`config.mk`:
```
export PLATFORM = asap7
export DESIGN_NAME = spi_capture_ctrl
export DESIGN_NICKNAME = d
export VERILOG_FILES = /design/src/rtl/spi_ctrl_pkg.sv /design/src/rtl/spi_sclk_div.sv /design/src/rtl/spi_capture_ctrl.sv
export SDC_FILE = /design/constraint.sdc
export NUM_CORES = 1
export LEC_CHECK = 0
export BUFFER_PORTS_ARGS = -buffer_cell BUFx4_ASAP7_75t_R
export CORE_ASPECT_RATIO = 1.1
export CORE_MARGIN = 2
export CORE_UTILIZATION = 55
export CORNER = BC
export DETAILED_ROUTE_END_ITERATION = 12
export GPL_ROUTABILITY_DRIVEN = 0
export GPL_TIMING_DRIVEN = 0
export PLACE_DENSITY = 0.76
export SLEW_MARGIN = 5
export SYNTH_ARGS = -nofsm -noshare
export SYNTH_HDL_FRONTEND = slang
export SYNTH_SLANG_ARGS = --single-unit
```
`constraint.sdc`:
```
# times in ps, capacitances in fF
create_clock -name clk -period 550 [get_ports clk]
set_input_delay 55 -clock clk [delete_from_list [all_inputs] [get_ports clk]]
set_output_delay 55 -clock clk [all_outputs]
set_load 1 [all_outputs]
```
`src/rtl/spi_ctrl_pkg.sv`:
```
// Shared types and default parameter values for the SPI capture controller.
// Contents:
//   DEF_*    default values for CLK_DIV, FRAME_BITS, DATA_BITS, SAMPLE_PERIOD
//   state_e  frame sequencer states
package spi_ctrl_pkg;

  localparam int unsigned DEF_CLK_DIV       = 4;
  localparam int unsigned DEF_FRAME_BITS    = 34;
  localparam int unsigned DEF_DATA_BITS     = 16;
  localparam int unsigned DEF_SAMPLE_PERIOD = 1024;

  typedef enum logic [2:0] {
    ST_IDLE,
    ST_SETUP,
    ST_SHIFT,
    ST_FINISH,
    ST_PUBLISH
  } state_e;

endpackage

```
`src/rtl/spi_sclk_div.sv`:
```
// Serial clock divider: half-period tick generator and sclk toggle.
// Ports:
//   clk_i       system clock
//   rst_i       asynchronous active-high reset
//   run_i       high: divider counts; low: counter cleared, sclk low
//   hold_low_i  high: counter keeps running but sclk is held low, no strobes
//   sclk_o      registered serial clock
//   tick_o      last cycle of the current half period
//   rise_o      sclk goes 0->1 on the coming clock edge
//   fall_o      sclk goes 1->0 on the coming clock edge
module spi_sclk_div #(
  parameter int unsigned CLK_DIV = 4
) (
  input  logic clk_i,
  input  logic rst_i,
  input  logic run_i,
  input  logic hold_low_i,
  output logic sclk_o,
  output logic tick_o,
  output logic rise_o,
  output logic fall_o
);

  localparam int unsigned CW = (CLK_DIV > 1) ? $clog2(CLK_DIV) : 1;
  localparam logic [CW-1:0] CNT_MAX = CW'(CLK_DIV - 1);

  logic [CW-1:0] cnt_q;
  logic          sclk_q;

  assign tick_o = run_i && (cnt_q == CNT_MAX);
  assign rise_o = tick_o && !hold_low_i && !sclk_q;
  assign fall_o = tick_o && !hold_low_i &&  sclk_q;
  assign sclk_o = sclk_q;

  always_ff @(posedge clk_i or posedge rst_i) begin
    if (rst_i) begin
      cnt_q  <= '0;
      sclk_q <= 1'b0;
    end else if (!run_i) begin
      cnt_q  <= '0;
      sclk_q <= 1'b0;
    end else begin
      cnt_q <= tick_o ? '0 : cnt_q + 1'b1;
      if (hold_low_i) begin
        sclk_q <= 1'b0;
      end else if (tick_o) begin
        sclk_q <= ~sclk_q;
      end
    end
  end

endmodule

```
`src/rtl/spi_capture_ctrl.sv`:
```
// Periodic SPI frame capture controller. Every SAMPLE_PERIOD clocks (while
// enabled) it runs one chip-select frame of FRAME_BITS sclk pulses, captures
// the leading DATA_BITS of miso MSB first and publishes them through a
// valid/ready register; samples that cannot be delivered set a sticky overrun.
// Ports:
//   clk, reset            system clock, asynchronous active-high reset
//   enable                run periodic captures
//   miso                  serial data from converter
//   sclk, cs              serial clock (idle low), chip select (active low)
//   sample_data/valid     captured sample and its valid flag
//   sample_ready          consumer handshake
//   clr_overrun, overrun  sticky dropped-sample flag and its clear
//   busy                  sequencer not idle
module spi_capture_ctrl
  import spi_ctrl_pkg::*;
#(
  parameter int unsigned CLK_DIV       = DEF_CLK_DIV,
  parameter int unsigned FRAME_BITS    = DEF_FRAME_BITS,
  parameter int unsigned DATA_BITS     = DEF_DATA_BITS,
  parameter int unsigned SAMPLE_PERIOD = DEF_SAMPLE_PERIOD
) (
  input  logic                 clk,
  input  logic                 reset,
  input  logic                 enable,
  input  logic                 miso,
  output logic                 sclk,
  output logic                 cs,
  output logic [DATA_BITS-1:0] sample_data,
  output logic                 sample_valid,
  input  logic                 sample_ready,
  input  logic                 clr_overrun,
  output logic                 overrun,
  output logic                 busy
);

  localparam int unsigned PW = (SAMPLE_PERIOD > 1) ? $clog2(SAMPLE_PERIOD) : 1;
  localparam int unsigned BW = $clog2(FRAME_BITS + 1);

  state_e                 state_q;
  logic [PW-1:0]          per_q, per_d;
  logic [BW-1:0]          bit_cnt_q;
  logic [DATA_BITS-1:0]   shift_q;
  logic [DATA_BITS-1:0]   data_q;
  logic                   valid_q, overrun_q, cs_q, busy_q;
  logic                   trigger, ovr_set;
  logic                   div_run, div_tick, sclk_rise, sclk_fall;

  // Period counter: free-runs while enabled, parked at 0 otherwise.
  assign trigger = enable && (per_q == PW'(SAMPLE_PERIOD - 1));

  always_comb begin
    per_d = per_q + 1'b1;
    if (!enable || trigger) begin
      per_d = '0;
    end
  end

  always_ff @(posedge clk or posedge reset) begin
    if (reset) begin
      per_q <= '0;
    end else begin
      per_q <= per_d;
    end
  end

  // FINISH keeps the divider counting so it times the tail, but sclk stays low.
  assign div_run = (state_q == ST_SETUP) || (state_q == ST_SHIFT) || (state_q == ST_FINISH);

  spi_sclk_div #(
    .CLK_DIV(CLK_DIV)
  ) u_sclk_div (
    .clk_i      (clk),
    .rst_i      (reset),
    .run_i      (div_run),
    .hold_low_i (state_q == ST_FINISH),
    .sclk_o     (sclk),
    .tick_o     (div_tick),
    .rise_o     (sclk_rise),
    .fall_o     (sclk_fall)
  );

  assign ovr_set = (trigger && (state_q != ST_IDLE)) ||
                   ((state_q == ST_PUBLISH) && valid_q && !sample_ready);

  always_ff @(posedge clk or posedge reset) begin
    if (reset) begin
      state_q   <= ST_IDLE;
      cs_q      <= 1'b1;
      busy_q    <= 1'b0;
      bit_cnt_q <= '0;
      shift_q   <= '0;
      data_q    <= '0;
      valid_q   <= 1'b0;
      overrun_q <= 1'b0;
    end else begin
      if (ovr_set) begin
        overrun_q <= 1'b1;
      end else if (clr_overrun) begin
        overrun_q <= 1'b0;
      end

      if (valid_q && sample_ready) begin
        valid_q <= 1'b0;
      end

      case (state_q)
        ST_IDLE: begin
          if (trigger) begin
            state_q   <= ST_SETUP;
            cs_q      <= 1'b0;
            busy_q    <= 1'b1;
            bit_cnt_q <= '0;
            shift_q   <= '0;
          end
        end
        ST_SETUP: begin
          if (sclk_rise) begin
            state_q <= ST_SHIFT;
          end
        end
        ST_SHIFT: begin
          // The falling edge after the last rising edge is the FINISH entry.
          if (sclk_fall && (bit_cnt_q == BW'(FRAME_BITS))) begin
            state_q <= ST_FINISH;
          end
        end
        ST_FINISH: begin
          if (div_tick) begin
            state_q <= ST_PUBLISH;
            cs_q    <= 1'b1;
          end
        end
        ST_PUBLISH: begin
          state_q <= ST_IDLE;
          busy_q  <= 1'b0;
          // Loading here overrides the handshake clear above.
          if (!valid_q || sample_ready) begin
            data_q  <= shift_q;
            valid_q <= 1'b1;
          end
        end
        default: begin
          state_q <= ST_IDLE;
          cs_q    <= 1'b1;
          busy_q  <= 1'b0;
        end
      endcase

      // The first rising edge is launched from SETUP, so capture by strobe.
      if (sclk_rise) begin
        bit_cnt_q <= bit_cnt_q + 1'b1;
        if (bit_cnt_q < BW'(DATA_BITS)) begin
          shift_q <= {shift_q[DATA_BITS-2:0], miso};
        end
      end
    end
  end

  assign cs           = cs_q;
  assign busy         = busy_q;
  assign sample_data  = data_q;
  assign sample_valid = valid_q;
  assign overrun      = overrun_q;

endmodule

```
==> load_flow_metrics.sql, run 1 <==
INSERT INTO impl_metrics (metric_group, metric, value, unit) VALUES
('job', 'max_cap_violations', '0', ''),
('synth', 'number_of_flip_flops_and_latches_in_the_synthesized_netlist', '58', ''),
('synth', 'yosys_warnings', '1', ''),
('synth', 'mappedNetlistArea', '40.4', 'um2'),
('clock_network', 'clock_tree.htree_level_count', '3', ''),
('power', 'p_comb_share', '5.1', '%'),
('floorplan', 'die-height', '13.0', 'um'),
('worst_setup_path', 'worst_setup_path_start_kind', 'flip-flop', ''),
('route', 'avgRoutedWirePerCell', '1.59', 'um'),
('route', 'drt-vias-per-instance', '6.19', ''),
('clock_network', 'clk_latency', '45', 'ps'),
('worst_setup_path', 'worst_r2r_path_depth', '6', ''),
('place', 'placement.setup.worst_slack', '339', 'ps'),
('clock_network', 'tritoncts_num_sinks', '58', ''),
('power', 'p_int', '0.174', 'mW'),
('power', 'irDropWorstVdd', '1670', 'uV'),
('synth', 'post_synth_num_cell_types', '34', ''),
('worst_setup_path', 'worst-setup-path-type', 'flip-flop to flip-flop', ''),
('clock_network', 'cts_tree', 'built', ''),
('worst_setup_path', 'maximum_fanout_count_along_the_critical_path', '10', ''),
('global_routing', 'grt_usage', '5.53', '%'),
('floorplan', 'die_width', '12.2', 'um'),
('power', 'leakage', '28.2', 'nW'),
('floorplan', 'placement_rows', '32', ''),
('layout', 'area_growth_syn_to_layout', '22.4', '%'),
('sta', 'final_max_slew_viol_count', '0', ''),
('clock_network', 'post_cts.repair.setup_buffers', '0', ''),
('min_path', 'timing.hold.worst.start', 'clr_overrun', ''),
('sta', 'timing.final.hold_violations', '0', ''),
('clock_network', 'clkTransAtPathRegs', '22', 'ps'),
('sta', 'rsz0062_at_grt', 'false', ''),
('min_path', 'min_delay_worst_endpoint', 'overrun$_DFFE_PP0P_', ''),
('global_routing', 'grt-ovfl-total', '0', ''),
('global_routing', 'wire_length_of_the_first_global_routing_pass', '1.15', 'mm'),
('min_path', 'hp-class', 'primary input to flip-flop', ''),
('place', 'place_hpwl', '508', 'um'),
('layout', 'final_layout_size_suffix_gt1_share', '31.1', '%'),
('floorplan', 'design.die.area', '158', 'um2'),
('synth', 'synthesis.area_per_instance', '0.157', 'um2'),
('power', 'power.clock.fraction', '52.9', '%'),
('power', 'switching_share', '28.7', '%'),
('place', 'placedInstanceArea', '47.7', 'um2'),
('route', 'drt_first_pass_iters', '2', ''),
('power', 'total_power', '0.244', 'mW'),
('sta', 'max-slew-margin-rel', '65.5', '%'),
('power', 'pwr_density_cell', '4930', 'mW/mm2'),
('worst_setup_path', 'worst_setup_path_end_kind', 'flip-flop', ''),
('route', 'antenna_violating_nets_post_route', '0', ''),
('sta', 'setup_viol_count_final', '0', ''),
('place', 'place.port_buffers', '26', ''),
('layout', 'finish.net_count', '359', ''),
('sta', 'final.setup_skew', '3.99', 'ps'),
('route', 'remaining_drc_errors', '0', ''),
('layout', 'insertedDiodeCount', '0', ''),
('layout', 'stdcell_count', '421', ''),
('worst_setup_path', 'required', '580', 'ps'),
('sta', 'finalCriticalPeriod', '218', 'ps'),
('power', 'sequentialPowerShare', '42.0', '%'),
('route', 'drt-total-wl', '671', 'um'),
('status', 'status', 'complete, no violations', ''),
('power', 'net_load_switching_power', '0.0700', 'mW'),
('global_routing', 'pin_count_of_the_biggest_net_entering_global_routing', '32', ''),
('worst_setup_path', 'regToRegStartpoint', 'u_sclk_div.cnt_q[0]$_DFF_PP0_', ''),
('clock_network', 'holdBufCountCts', '0', ''),
('clock_network', 'clockBufferDepth', '2', ''),
('clock_network', 'clock-root-buffer', 'BUFx2', ''),
('sta', 'final.period_utilization', '39.6', '%'),
('synth', 'synth_cells', '258', ''),
('sta', 'actual_slew_at_the_worst_max_slew_pin', '110', 'ps'),
('sta', 'fmax', '4590', 'MHz'),
('route', 'vias', '2606', '');
[layer usage]
layer  up-vias  routed length [um]  GRT usage, %
M7           -                   0             0
M2        1454                 249          11.9
M1         991                   -             -
M3         134                 344          11.2
M5           0                  19          2.03
M4          27                  57          1.95
M6           0                   0             0
[layout make-up]
class                      instances  area, um2
buffer                            12       1.28
clock buffer                      13       1.53
clock inverter                     2      0.190
fill                             378       20.5
inverter                          37       1.65
multi-input combinational        150       15.5
sequential                        58       22.0
tap                               64       1.87
tie                               58       2.54
timing repair buffer              27       2.97
[critical path: stages, from the launching register on]
cell         delay, ps
DFFASRHQNx1         56
NOR2x1              24
AND4x1              33
AND3x1              30
BUFx3               24
OR3x2               27
OAI21x1              6
[worst max-delay path by stage]
stage	from	to	slack, ps
2_1_floorplan	reset	cs$_DFFE_PP1P_	341
3_3_place_gp	reset	cs$_DFFE_PP1P_	291
3_5_place_dp	u_sclk_div.cnt_q[0]$_DFF_PP0_	shift_q[8]$_DFF_PP0_	339
4_1_cts	u_sclk_div.cnt_q[0]$_DFF_PP0_	shift_q[13]$_DFF_PP0_	334
5_1_grt	u_sclk_div.cnt_q[0]$_DFF_PP0_	shift_q[14]$_DFF_PP0_	326
6_report	u_sclk_div.cnt_q[0]$_DFF_PP0_	shift_q[14]$_DFF_PP0_	332
[power groups by stage]
stage | logic [mW] | clock network [mW] | registers (mW)
floorplan | 0.00895 | 0 | 0.106
global placement | 0.0110 | 0 | 0.106
detailed placement | 0.0122 | 0 | 0.106
CTS | 0.0122 | 0.130 | 0.102
global route | 0.0133 | 0.137 | 0.103
finish | 0.0123 | 0.129 | 0.102
[sequential cells by signal (all words and copies together) (netlist names)]
name / flops
sample_valid: 1
overrun: 1
busy: 1
shift_q: 16
per_q: 10
cs: 1
bit_cnt_q: 6
u_sclk_div.sclk_o: 1
sample_data: 16
state_q: 3
u_sclk_div.cnt_q: 2
[cells in the final DEF (no fill, tap or decap), drive strengths merged]
cell type  netlist  final
AND5             1      1
XOR2             4      4
OAI21           20     20
AND3            13     13
NAND2           23     23
AO32             2      2
OA21            19     19
OR5              1      1
INV             37     39
OR3             23     23
OA22             1      1
AND4             6      6
TIEHI            1     58
OR4              6      6
DFFASRHQN       58     58
OAI22            1      1
OA211            2      2
OR2              3      3
AOI22            1      1
AND2             5      5
XNOR2            3      3
BUF             12     52
NOR2             4      4
AO21            12     12
[cell families after synthesis]
| logic type | synth area share, % |
|---|---|
| xor+xnor | 2.81 |
| simple gates | 20.0 |
| flops | 54.4 |
| other cells | 0.108 |
| compound gates | 15.4 |
| buf+inv | 7.22 |
[per-stage QoR]
step	util (%)	hold slack, ps
after floorplan	-	37.0
after global placement	67.8	41.0
after detailed placement	68.2	41.4
after CTS	70.7	15.6
after global routing	70.7	12.1
final	70.7	16.4
[Yosys cell counts]
master	number	area [um2]
OR4x2	1	0.117
TIEHIx1	1	0.0437
OR3x2	15	1.53
NOR2x2	1	0.146
AND2x4	1	0.146
INVx2	1	0.0583
AO21x2	1	0.102
XNOR2x1	1	0.175
OAI22x1	1	0.146
NOR2x1	3	0.262
AND5x1	1	0.117
OAI21x1	20	2.33
DFFASRHQNx1	58	22.0
OA211x2	2	0.233
OR4x1	5	0.510
BUFx2	4	0.292
AND3x1	13	1.14
OA21x2	19	1.94
AO32x1	2	0.233
OA22x2	1	0.146
OR3x1	8	0.700
INVx1	36	1.57
NAND2x2	1	0.146
AO21x1	11	0.962
AND4x1	6	0.612
OR2x2	3	0.262
AND2x2	4	0.350
XNOR2x2	2	0.321
OR5x1	1	0.117
BUFx6f	5	0.729
XOR2x2	4	0.642
BUFx3	3	0.262
NAND2x1	22	1.92
AOI22x1	1	0.146
Power figures use the tool's default switching activity.
==> run 2, diff against run 1 <==
Clock period 550 ps to 210 ps, I/O delays scaled along.
==> run 2 against run 1 <==
- clock skew is essentially flat
- first-iteration DRC count shrank 19%
- non-clock buffer count grew 15
- cell area grew 2.8%
- sequential share of layout area shrank 1.2 points
- wire length grew 3.9%
- sequential power grew to 2.6 times the previous value
- flip-flop and latch count is the same
- utilization grew 2.0 points
- critical path type unchanged
- largest cell class unchanged
- highest routed layer unchanged
==> load_flow_metrics.sql, run 2 (synthesis results as in run 1) <==
INSERT INTO impl_metrics (metric_group, metric, value, unit) VALUES
('status', 'status', 'complete, no violations', ''),
('clock_network', 'clkTransAtPathRegs', '24', 'ps'),
('layout', 'final_layout_size_suffix_gt1_share', '34.7', '%'),
('route', 'drt_first_pass_iters', '2', ''),
('floorplan', 'boundaryPins', '27', ''),
('power', 'irDropWorstVdd', '4450', 'uV'),
('route', 'remaining_drc_errors', '0', ''),
('worst_setup_path', 'critical-path-slowest-cell', 'DFFASRHQNx1', ''),
('clock_network', 'clockBufferDepth', '2', ''),
('route', 'vias', '2690', ''),
('clock_network', 'number_of_cts_inserted_buffers', '9', ''),
('place', 'place_hpwl', '508', 'um'),
('layout', 'finish.net_count', '374', ''),
('job', 'max_cap_violations', '0', ''),
('floorplan', 'initial_core_utilization', '57.7', '%'),
('sta', 'rsz0062_at_grt', 'false', ''),
('worst_setup_path', 'worst_setup_path_start_kind', 'flip-flop', ''),
('sta', 'fmax', '4830', 'MHz'),
('worst_setup_path', 'regToRegStartpoint', 'per_q[2]$_DFF_PP0_', ''),
('worst_setup_path', 'crit_path_cell_trace', 'OR4x2, OR4x1, BUFx6f, NOR2x2, BUFx6f, OA211x2, INVx2', ''),
('sta', 'actual_slew_at_the_worst_max_slew_pin', '108', 'ps'),
('sta', 'final_max_slew_viol_count', '0', ''),
('global_routing', 'first_global_vias', '2523', ''),
('route', 'drt-vias-per-instance', '6.17', ''),
('layout', 'stdcell_count', '436', ''),
('power', 'total_power', '0.647', 'mW'),
('worst_setup_path', 'worst-setup-path-type', 'flip-flop to flip-flop', ''),
('place', 'place.port_buffers', '26', ''),
('power', 'pwr_density_cell', '12700', 'mW/mm2'),
('clock_network', 'clock_tree.htree_level_count', '3', ''),
('layout', 'insertedDiodeCount', '0', ''),
('clock_network', 'tritoncts_num_sinks', '58', ''),
('global_routing', 'pin_count_of_the_biggest_net_entering_global_routing', '32', ''),
('place', 'post-place-cells', '406', ''),
('worst_setup_path', 'worst_setup_path_end_kind', 'flip-flop', ''),
('clock_network', 'cts_tree', 'built', ''),
('sta', 'final.setup_skew', '4.03', 'ps'),
('worst_setup_path', 'crit_path_end', 'cs$_DFFE_PP1P_', ''),
('route', 'drt-total-wl', '697', 'um'),
('worst_setup_path', 'max_stage_delay', '50', 'ps'),
('worst_setup_path', 'maximum_fanout_count_along_the_critical_path', '10', ''),
('power', 'leakage', '30.1', 'nW'),
('worst_setup_path', 'crit_path_start', 'per_q[2]$_DFF_PP0_', ''),
('min_path', 'hp-class', 'primary input to flip-flop', ''),
('global_routing', 'grt_usage', '5.68', '%'),
('sta', 'setup_viol_count_final', '0', ''),
('worst_setup_path', 'critical-path-top-cell-by-count', 'BUFx6f', ''),
('worst_setup_path', 'critPathArrivalTime', '249', 'ps'),
('layout', 'final_cell_mix', 'DFFASRHQNx1, TIEHIx1, INVx1', ''),
('floorplan', 'die-height', '13.0', 'um'),
('worst_setup_path', 'required', '252', 'ps'),
('sta', 'final.period_utilization', '98.5', '%'),
('global_routing', 'grt-ovfl-total', '0', ''),
('worst_setup_path', 'worst_r2r_path_depth', '7', ''),
('sta', 'finalCriticalPeriod', '207', 'ps'),
('route', 'detailedRoute.firstIterationViolations', '111', ''),
('sta', 'max-slew-margin-rel', '66.3', '%'),
('floorplan', 'placement_rows', '32', ''),
('clock_network', 'clock-root-buffer', 'BUFx2', ''),
('place', 'placedInstanceArea', '47.7', 'um2'),
('layout', 'fin_area', '50.8', 'um2'),
('floorplan', 'die_width', '12.2', 'um'),
('clock_network', 'clk_latency', '45', 'ps'),
('floorplan', 'design.die.area', '158', 'um2'),
('worst_setup_path', 'timing.rr.end', 'cs$_DFFE_PP1P_', ''),
('floorplan', 'core_area', '70.0', 'um2'),
('route', 'avgRoutedWirePerCell', '1.60', 'um'),
('route', 'antenna_violating_nets_post_route', '0', ''),
('layout', 'area_growth_syn_to_layout', '25.8', '%'),
('global_routing', 'wire_length_of_the_first_global_routing_pass', '1.18', 'mm'),
('sta', 'timing.final.hold_violations', '0', ''),
('worst_setup_path', 'r2r_slack', '3', 'ps');
-- run 2: cell count changes in the layout (fill, tap and decap cells not counted) --
cell and change:
BUFx4f +1, BUFx6f +1, AND4x1 -1, AND3x2 +2, AND4x2 +1, BUFx2 +5
BUFx3 +8, AND3x1 -2
-- run 2: timing repair --
action / 4_1_cts / 5_1_grt
pin swaps: 0 / 1
hold buffers: 4 / 1
setup endpoints to repair: 13 / 14
hold endpoints to repair: 3 / 3
cloned: 1 / 0
resized for setup: 4 / 3
setup buffers: 6 / 4
-- run 2: final cells by class --
class | instances | area, um2
clock buffer | 13 | 1.53
multi-input combinational | 150 | 15.5
buffer | 11 | 1.25
tie | 58 | 2.54
inverter | 37 | 1.65
tap | 64 | 1.87
timing repair buffer | 43 | 4.33
clock inverter | 2 | 0.190
sequential | 58 | 22.0
fill | 365 | 19.1
-- run 2: worst min-delay path by stage --
stage | from | cells past startpoint | to | slack, ps
2_1_floorplan | clr_overrun | 1 | overrun$_DFFE_PP0P_ | 15
3_3_place_gp | clr_overrun | 2 | overrun$_DFFE_PP0P_ | 32
3_5_place_dp | clr_overrun | 2 | overrun$_DFFE_PP0P_ | 32
4_1_cts | reset | 2 | shift_q[0]$_DFF_PP0_ | 2
5_1_grt | miso | 3 | shift_q[0]$_DFF_PP0_ | 2
6_report | miso | 3 | shift_q[0]$_DFF_PP0_ | 5
-- run 2: routing by layer --
metal	routed length (um)	track usage, %	up-vias
M1	-	-	1019
M2	256	12.1	1508
M3	362	11.7	134
M4	57	1.85	29
M5	21	2.03	0
M6	0	0	0
M7	0	0	-
-- run 2: per-stage QoR --
step,hold WS [ps],setup slack [ps],TNS [ps],util [%]
global route,2.07,0.197,0,72.6
floorplan,15.1,9.55,0,-
global placement,31.8,-15.1,-15.1,67.8
detailed placement,31.8,-1.43,-10.0,68.2
CTS,1.99,1.05,0,72.1
finish,5.13,3.07,0,72.6
-- run 2: critical path, delay by kind of cell, from the launching register on --
kind / cells / cell delay, ps
buffers and inverters: 3 / 41
AO/OA/AOI/OAI: 1 / 21
AND/OR/NAND/NOR: 3 / 87
flip-flops: 1 / 50
-- run 2: where the power goes --
| part | switching (mW) | internal [mW] | leakage [nW] |
|---|---|---|---|
| Clock | 0.161 | 0.181 | 1.38 |
| Combinational | 0.0249 | 0.0134 | 22.4 |
| Sequential | 0.00184 | 0.265 | 6.30 |
| Total | 0.187 | 0.459 | 30.1 |
==> run 3, diff against run 2 <==
Settings changed: CORE_UTILIZATION 55 to 56, MAX_ROUTING_LAYER from default to M5, PLACE_DENSITY 0.76 to 0.77.
==> run 3 against run 2 <==
- global-route usage rose by 1.4 points
- hold slack improved by 1.3 ps
- worst setup slack improved by 2.6 ps
- clock power fell by 10%
- final cell count rose by 0.69%
- total power fell by 5.5%
- non-clock buffer count rose by 3
- maximum frequency rose by 1.3%
- highest routed layer unchanged
==> load_flow_metrics.sql, run 3 (synthesis results as in run 1) <==
INSERT INTO impl_metrics (metric_group, metric, value, unit) VALUES
('status', 'status', 'complete, no violations', ''),
('worst_setup_path', 'r2r_slack', '6', 'ps'),
('floorplan', 'core_area', '69.5', 'um2'),
('floorplan', 'initial_core_utilization', '58.1', '%'),
('sta', 'rsz0062_at_grt', 'false', ''),
('route', 'avgRoutedWirePerCell', '1.51', 'um'),
('sta', 'finalCriticalPeriod', '204', 'ps'),
('global_routing', 'first_global_vias', '2431', ''),
('global_routing', 'pin_count_of_the_biggest_net_entering_global_routing', '31', ''),
('layout', 'final_layout_size_suffix_gt1_share', '34.9', '%'),
('sta', 'timing.final.hold_violations', '0', ''),
('worst_setup_path', 'critPathArrivalTime', '244', 'ps'),
('power', 'pwr_density_cell', '12000', 'mW/mm2'),
('sta', 'fmax', '4890', 'MHz'),
('worst_setup_path', 'worst_setup_path_start_kind', 'flip-flop', ''),
('layout', 'insertedDiodeCount', '0', ''),
('layout', 'area_growth_syn_to_layout', '26.1', '%'),
('power', 'total_power', '0.611', 'mW'),
('min_path', 'hp-class', 'primary input to flip-flop', ''),
('floorplan', 'die-height', '12.9', 'um'),
('route', 'drt-total-wl', '665', 'um'),
('sta', 'final.period_utilization', '97.3', '%'),
('clock_network', 'cts_tree', 'built', ''),
('floorplan', 'die_width', '12.1', 'um'),
('layout', 'final_cell_mix', 'DFFASRHQNx1, TIEHIx1, INVx1', ''),
('worst_setup_path', 'critical_path_depth', '7', ''),
('route', 'antenna_violating_nets_post_route', '0', ''),
('global_routing', 'grt_usage', '7.08', '%'),
('layout', 'n_fill_cell', '380', ''),
('route', 'drt_first_pass_iters', '4', ''),
('sta', 'setup_viol_count_final', '0', ''),
('worst_setup_path', 'cp.buffers_inverters', '3', ''),
('worst_setup_path', 'max_stage_delay', '51', 'ps'),
('place', 'place_hpwl', '483', 'um'),
('floorplan', 'design.die.area', '156', 'um2'),
('global_routing', 'wire_length_of_the_first_global_routing_pass', '1.11', 'mm'),
('min_path', 'holdPathStages', '3', ''),
('layout', 'finish.net_count', '377', ''),
('clock_network', 'clkTransAtPathRegs', '21', 'ps'),
('sta', 'fin_tns_setup', '0', 'ps'),
('clock_network', 'clk_latency', '44', 'ps'),
('worst_setup_path', 'timing.rr.end', 'cs$_DFFE_PP1P_', ''),
('route', 'drt-vias-per-instance', '6.06', ''),
('worst_setup_path', 'crit_family', 'simple AND/OR/NAND/NOR gates', ''),
('worst_setup_path', 'critical-path-slowest-cell', 'DFFASRHQNx1', ''),
('clock_network', 'clock_tree.htree_level_count', '3', ''),
('power', 'leakage', '30.3', 'nW'),
('place', 'place.port_buffers', '26', ''),
('worst_setup_path', 'maximum_fanout_count_along_the_critical_path', '10', ''),
('worst_setup_path', 'worst_setup_path_end_kind', 'flip-flop', ''),
('power', 'irDropWorstVdd', '3870', 'uV'),
('sta', 'final.setup_skew', '3.81', 'ps'),
('sta', 'final_max_slew_viol_count', '0', ''),
('worst_setup_path', 'crit_path_end', 'cs$_DFFE_PP1P_', ''),
('clock_network', 'clock-root-buffer', 'BUFx2', ''),
('global_routing', 'grt-ovfl-total', '0', ''),
('worst_setup_path', 'crit_path_start', 'per_q[5]$_DFF_PP0_', ''),
('clock_network', 'tritoncts_num_sinks', '58', ''),
('clock_network', 'clockBufferDepth', '2', ''),
('worst_setup_path', 'required', '250', 'ps'),
('job', 'max_cap_violations', '0', ''),
('sta', 'actual_slew_at_the_worst_max_slew_pin', '106', 'ps'),
('worst_setup_path', 'worst-setup-path-type', 'flip-flop to flip-flop', ''),
('worst_setup_path', 'worst_r2r_path_depth', '7', ''),
('floorplan', 'placement_rows', '32', ''),
('route', 'detailedRoute.firstIterationViolations', '27', ''),
('floorplan', 'boundaryPins', '27', ''),
('worst_setup_path', 'crit_path_cell_trace', 'OR4x1, OR4x1, BUFx6f, NOR2x2, BUFx6f, OA211x2, INVx2', ''),
('route', 'remaining_drc_errors', '0', ''),
('route', 'vias', '2661', ''),
('clock_network', 'number_of_cts_inserted_buffers', '9', ''),
('sta', 'max-slew-margin-rel', '66.9', '%'),
('worst_setup_path', 'regToRegStartpoint', 'per_q[5]$_DFF_PP0_', '');
## run 3: cell count changes in the layout (fill, tap and decap cells not counted), sizes merged
| cell | previous run | this run |
|---|---|---|
| INV | 39 | 38 |
| BUF | 67 | 71 |
## run 3: where the power goes
part | internal, mW | switching (mW) | total (mW)
combinational | 0.0134 | 0.0249 | 0.0384
sequential | 0.266 | 0.00166 | 0.267
clock | 0.161 | 0.145 | 0.306
## run 3: routing by layer
layer  vias up  wire [um]  GRT usage (%)  share of wire, %
M3         110        345           10.8                52
M5           0         23           2.10               3.5
M2        1498        254           11.7                38
M6           0          0              -                 0
M4          28         41           1.86               6.2
M7           -          0              -                 0
M1        1025          -              -                 -
## run 3: worst min path at each step
stage | startpoint | endpoint
6_report | miso | shift_q[0]$_DFF_PP0_
5_1_grt | miso | shift_q[0]$_DFF_PP0_
4_1_cts | reset | sample_data[0]$_DFFE_PP0P_
3_5_place_dp | clr_overrun | overrun$_DFFE_PP0P_
3_3_place_gp | clr_overrun | overrun$_DFFE_PP0P_
2_1_floorplan | clr_overrun | overrun$_DFFE_PP0P_
## run 3: metrics by stage
step                      setup WS (ps)  std cells  cell area [um2]  hold slack [ps]  utilization, %
after floorplan                    9.55        315             42.9             15.1               -
after CTS                          1.06        430             50.1             1.00            72.1
after global placement            -16.4        405             47.4             32.1            68.2
final                              5.67        439             50.9             6.41            73.3
after detailed placement          -3.12        406             47.7             32.9            68.7
after global routing              0.148        439             50.9             2.31            73.3
## run 3: worst register-to-register path, stage by stage (launching register included)
cell and delay (ps):
DFFASRHQNx1 51, OR4x1 36, OR4x1 31, BUFx6f 17, NOR2x2 17, BUFx6f 21
OA211x2 23, INVx2 5
## run 3: layout make-up
cell class	count	area (um2)	share of cell area, %
Clock inverter	1	0.0729	0.143
Buffer	11	1.25	2.46
Timing Repair Buffer	46	4.59	9.02
Clock buffer	14	1.49	2.92
Inverter	37	1.65	3.24
Sequential cell	58	22.0	43.2
Tie cell	58	2.54	4.98
Tap cell	64	1.87	3.66
Multi-Input combinational cell	150	15.5	30.4
## run 3: timing repair
action | in CTS | in global routing
setup buffers | 4 | 9
endpoints found under the setup margin | 17 | 13
hold buffers | 4 | 1
resized for setup | 4 | 2
gates cloned | 1 | 0
endpoints found under the hold margin | 3 | 1
pin swaps | 0 | 2
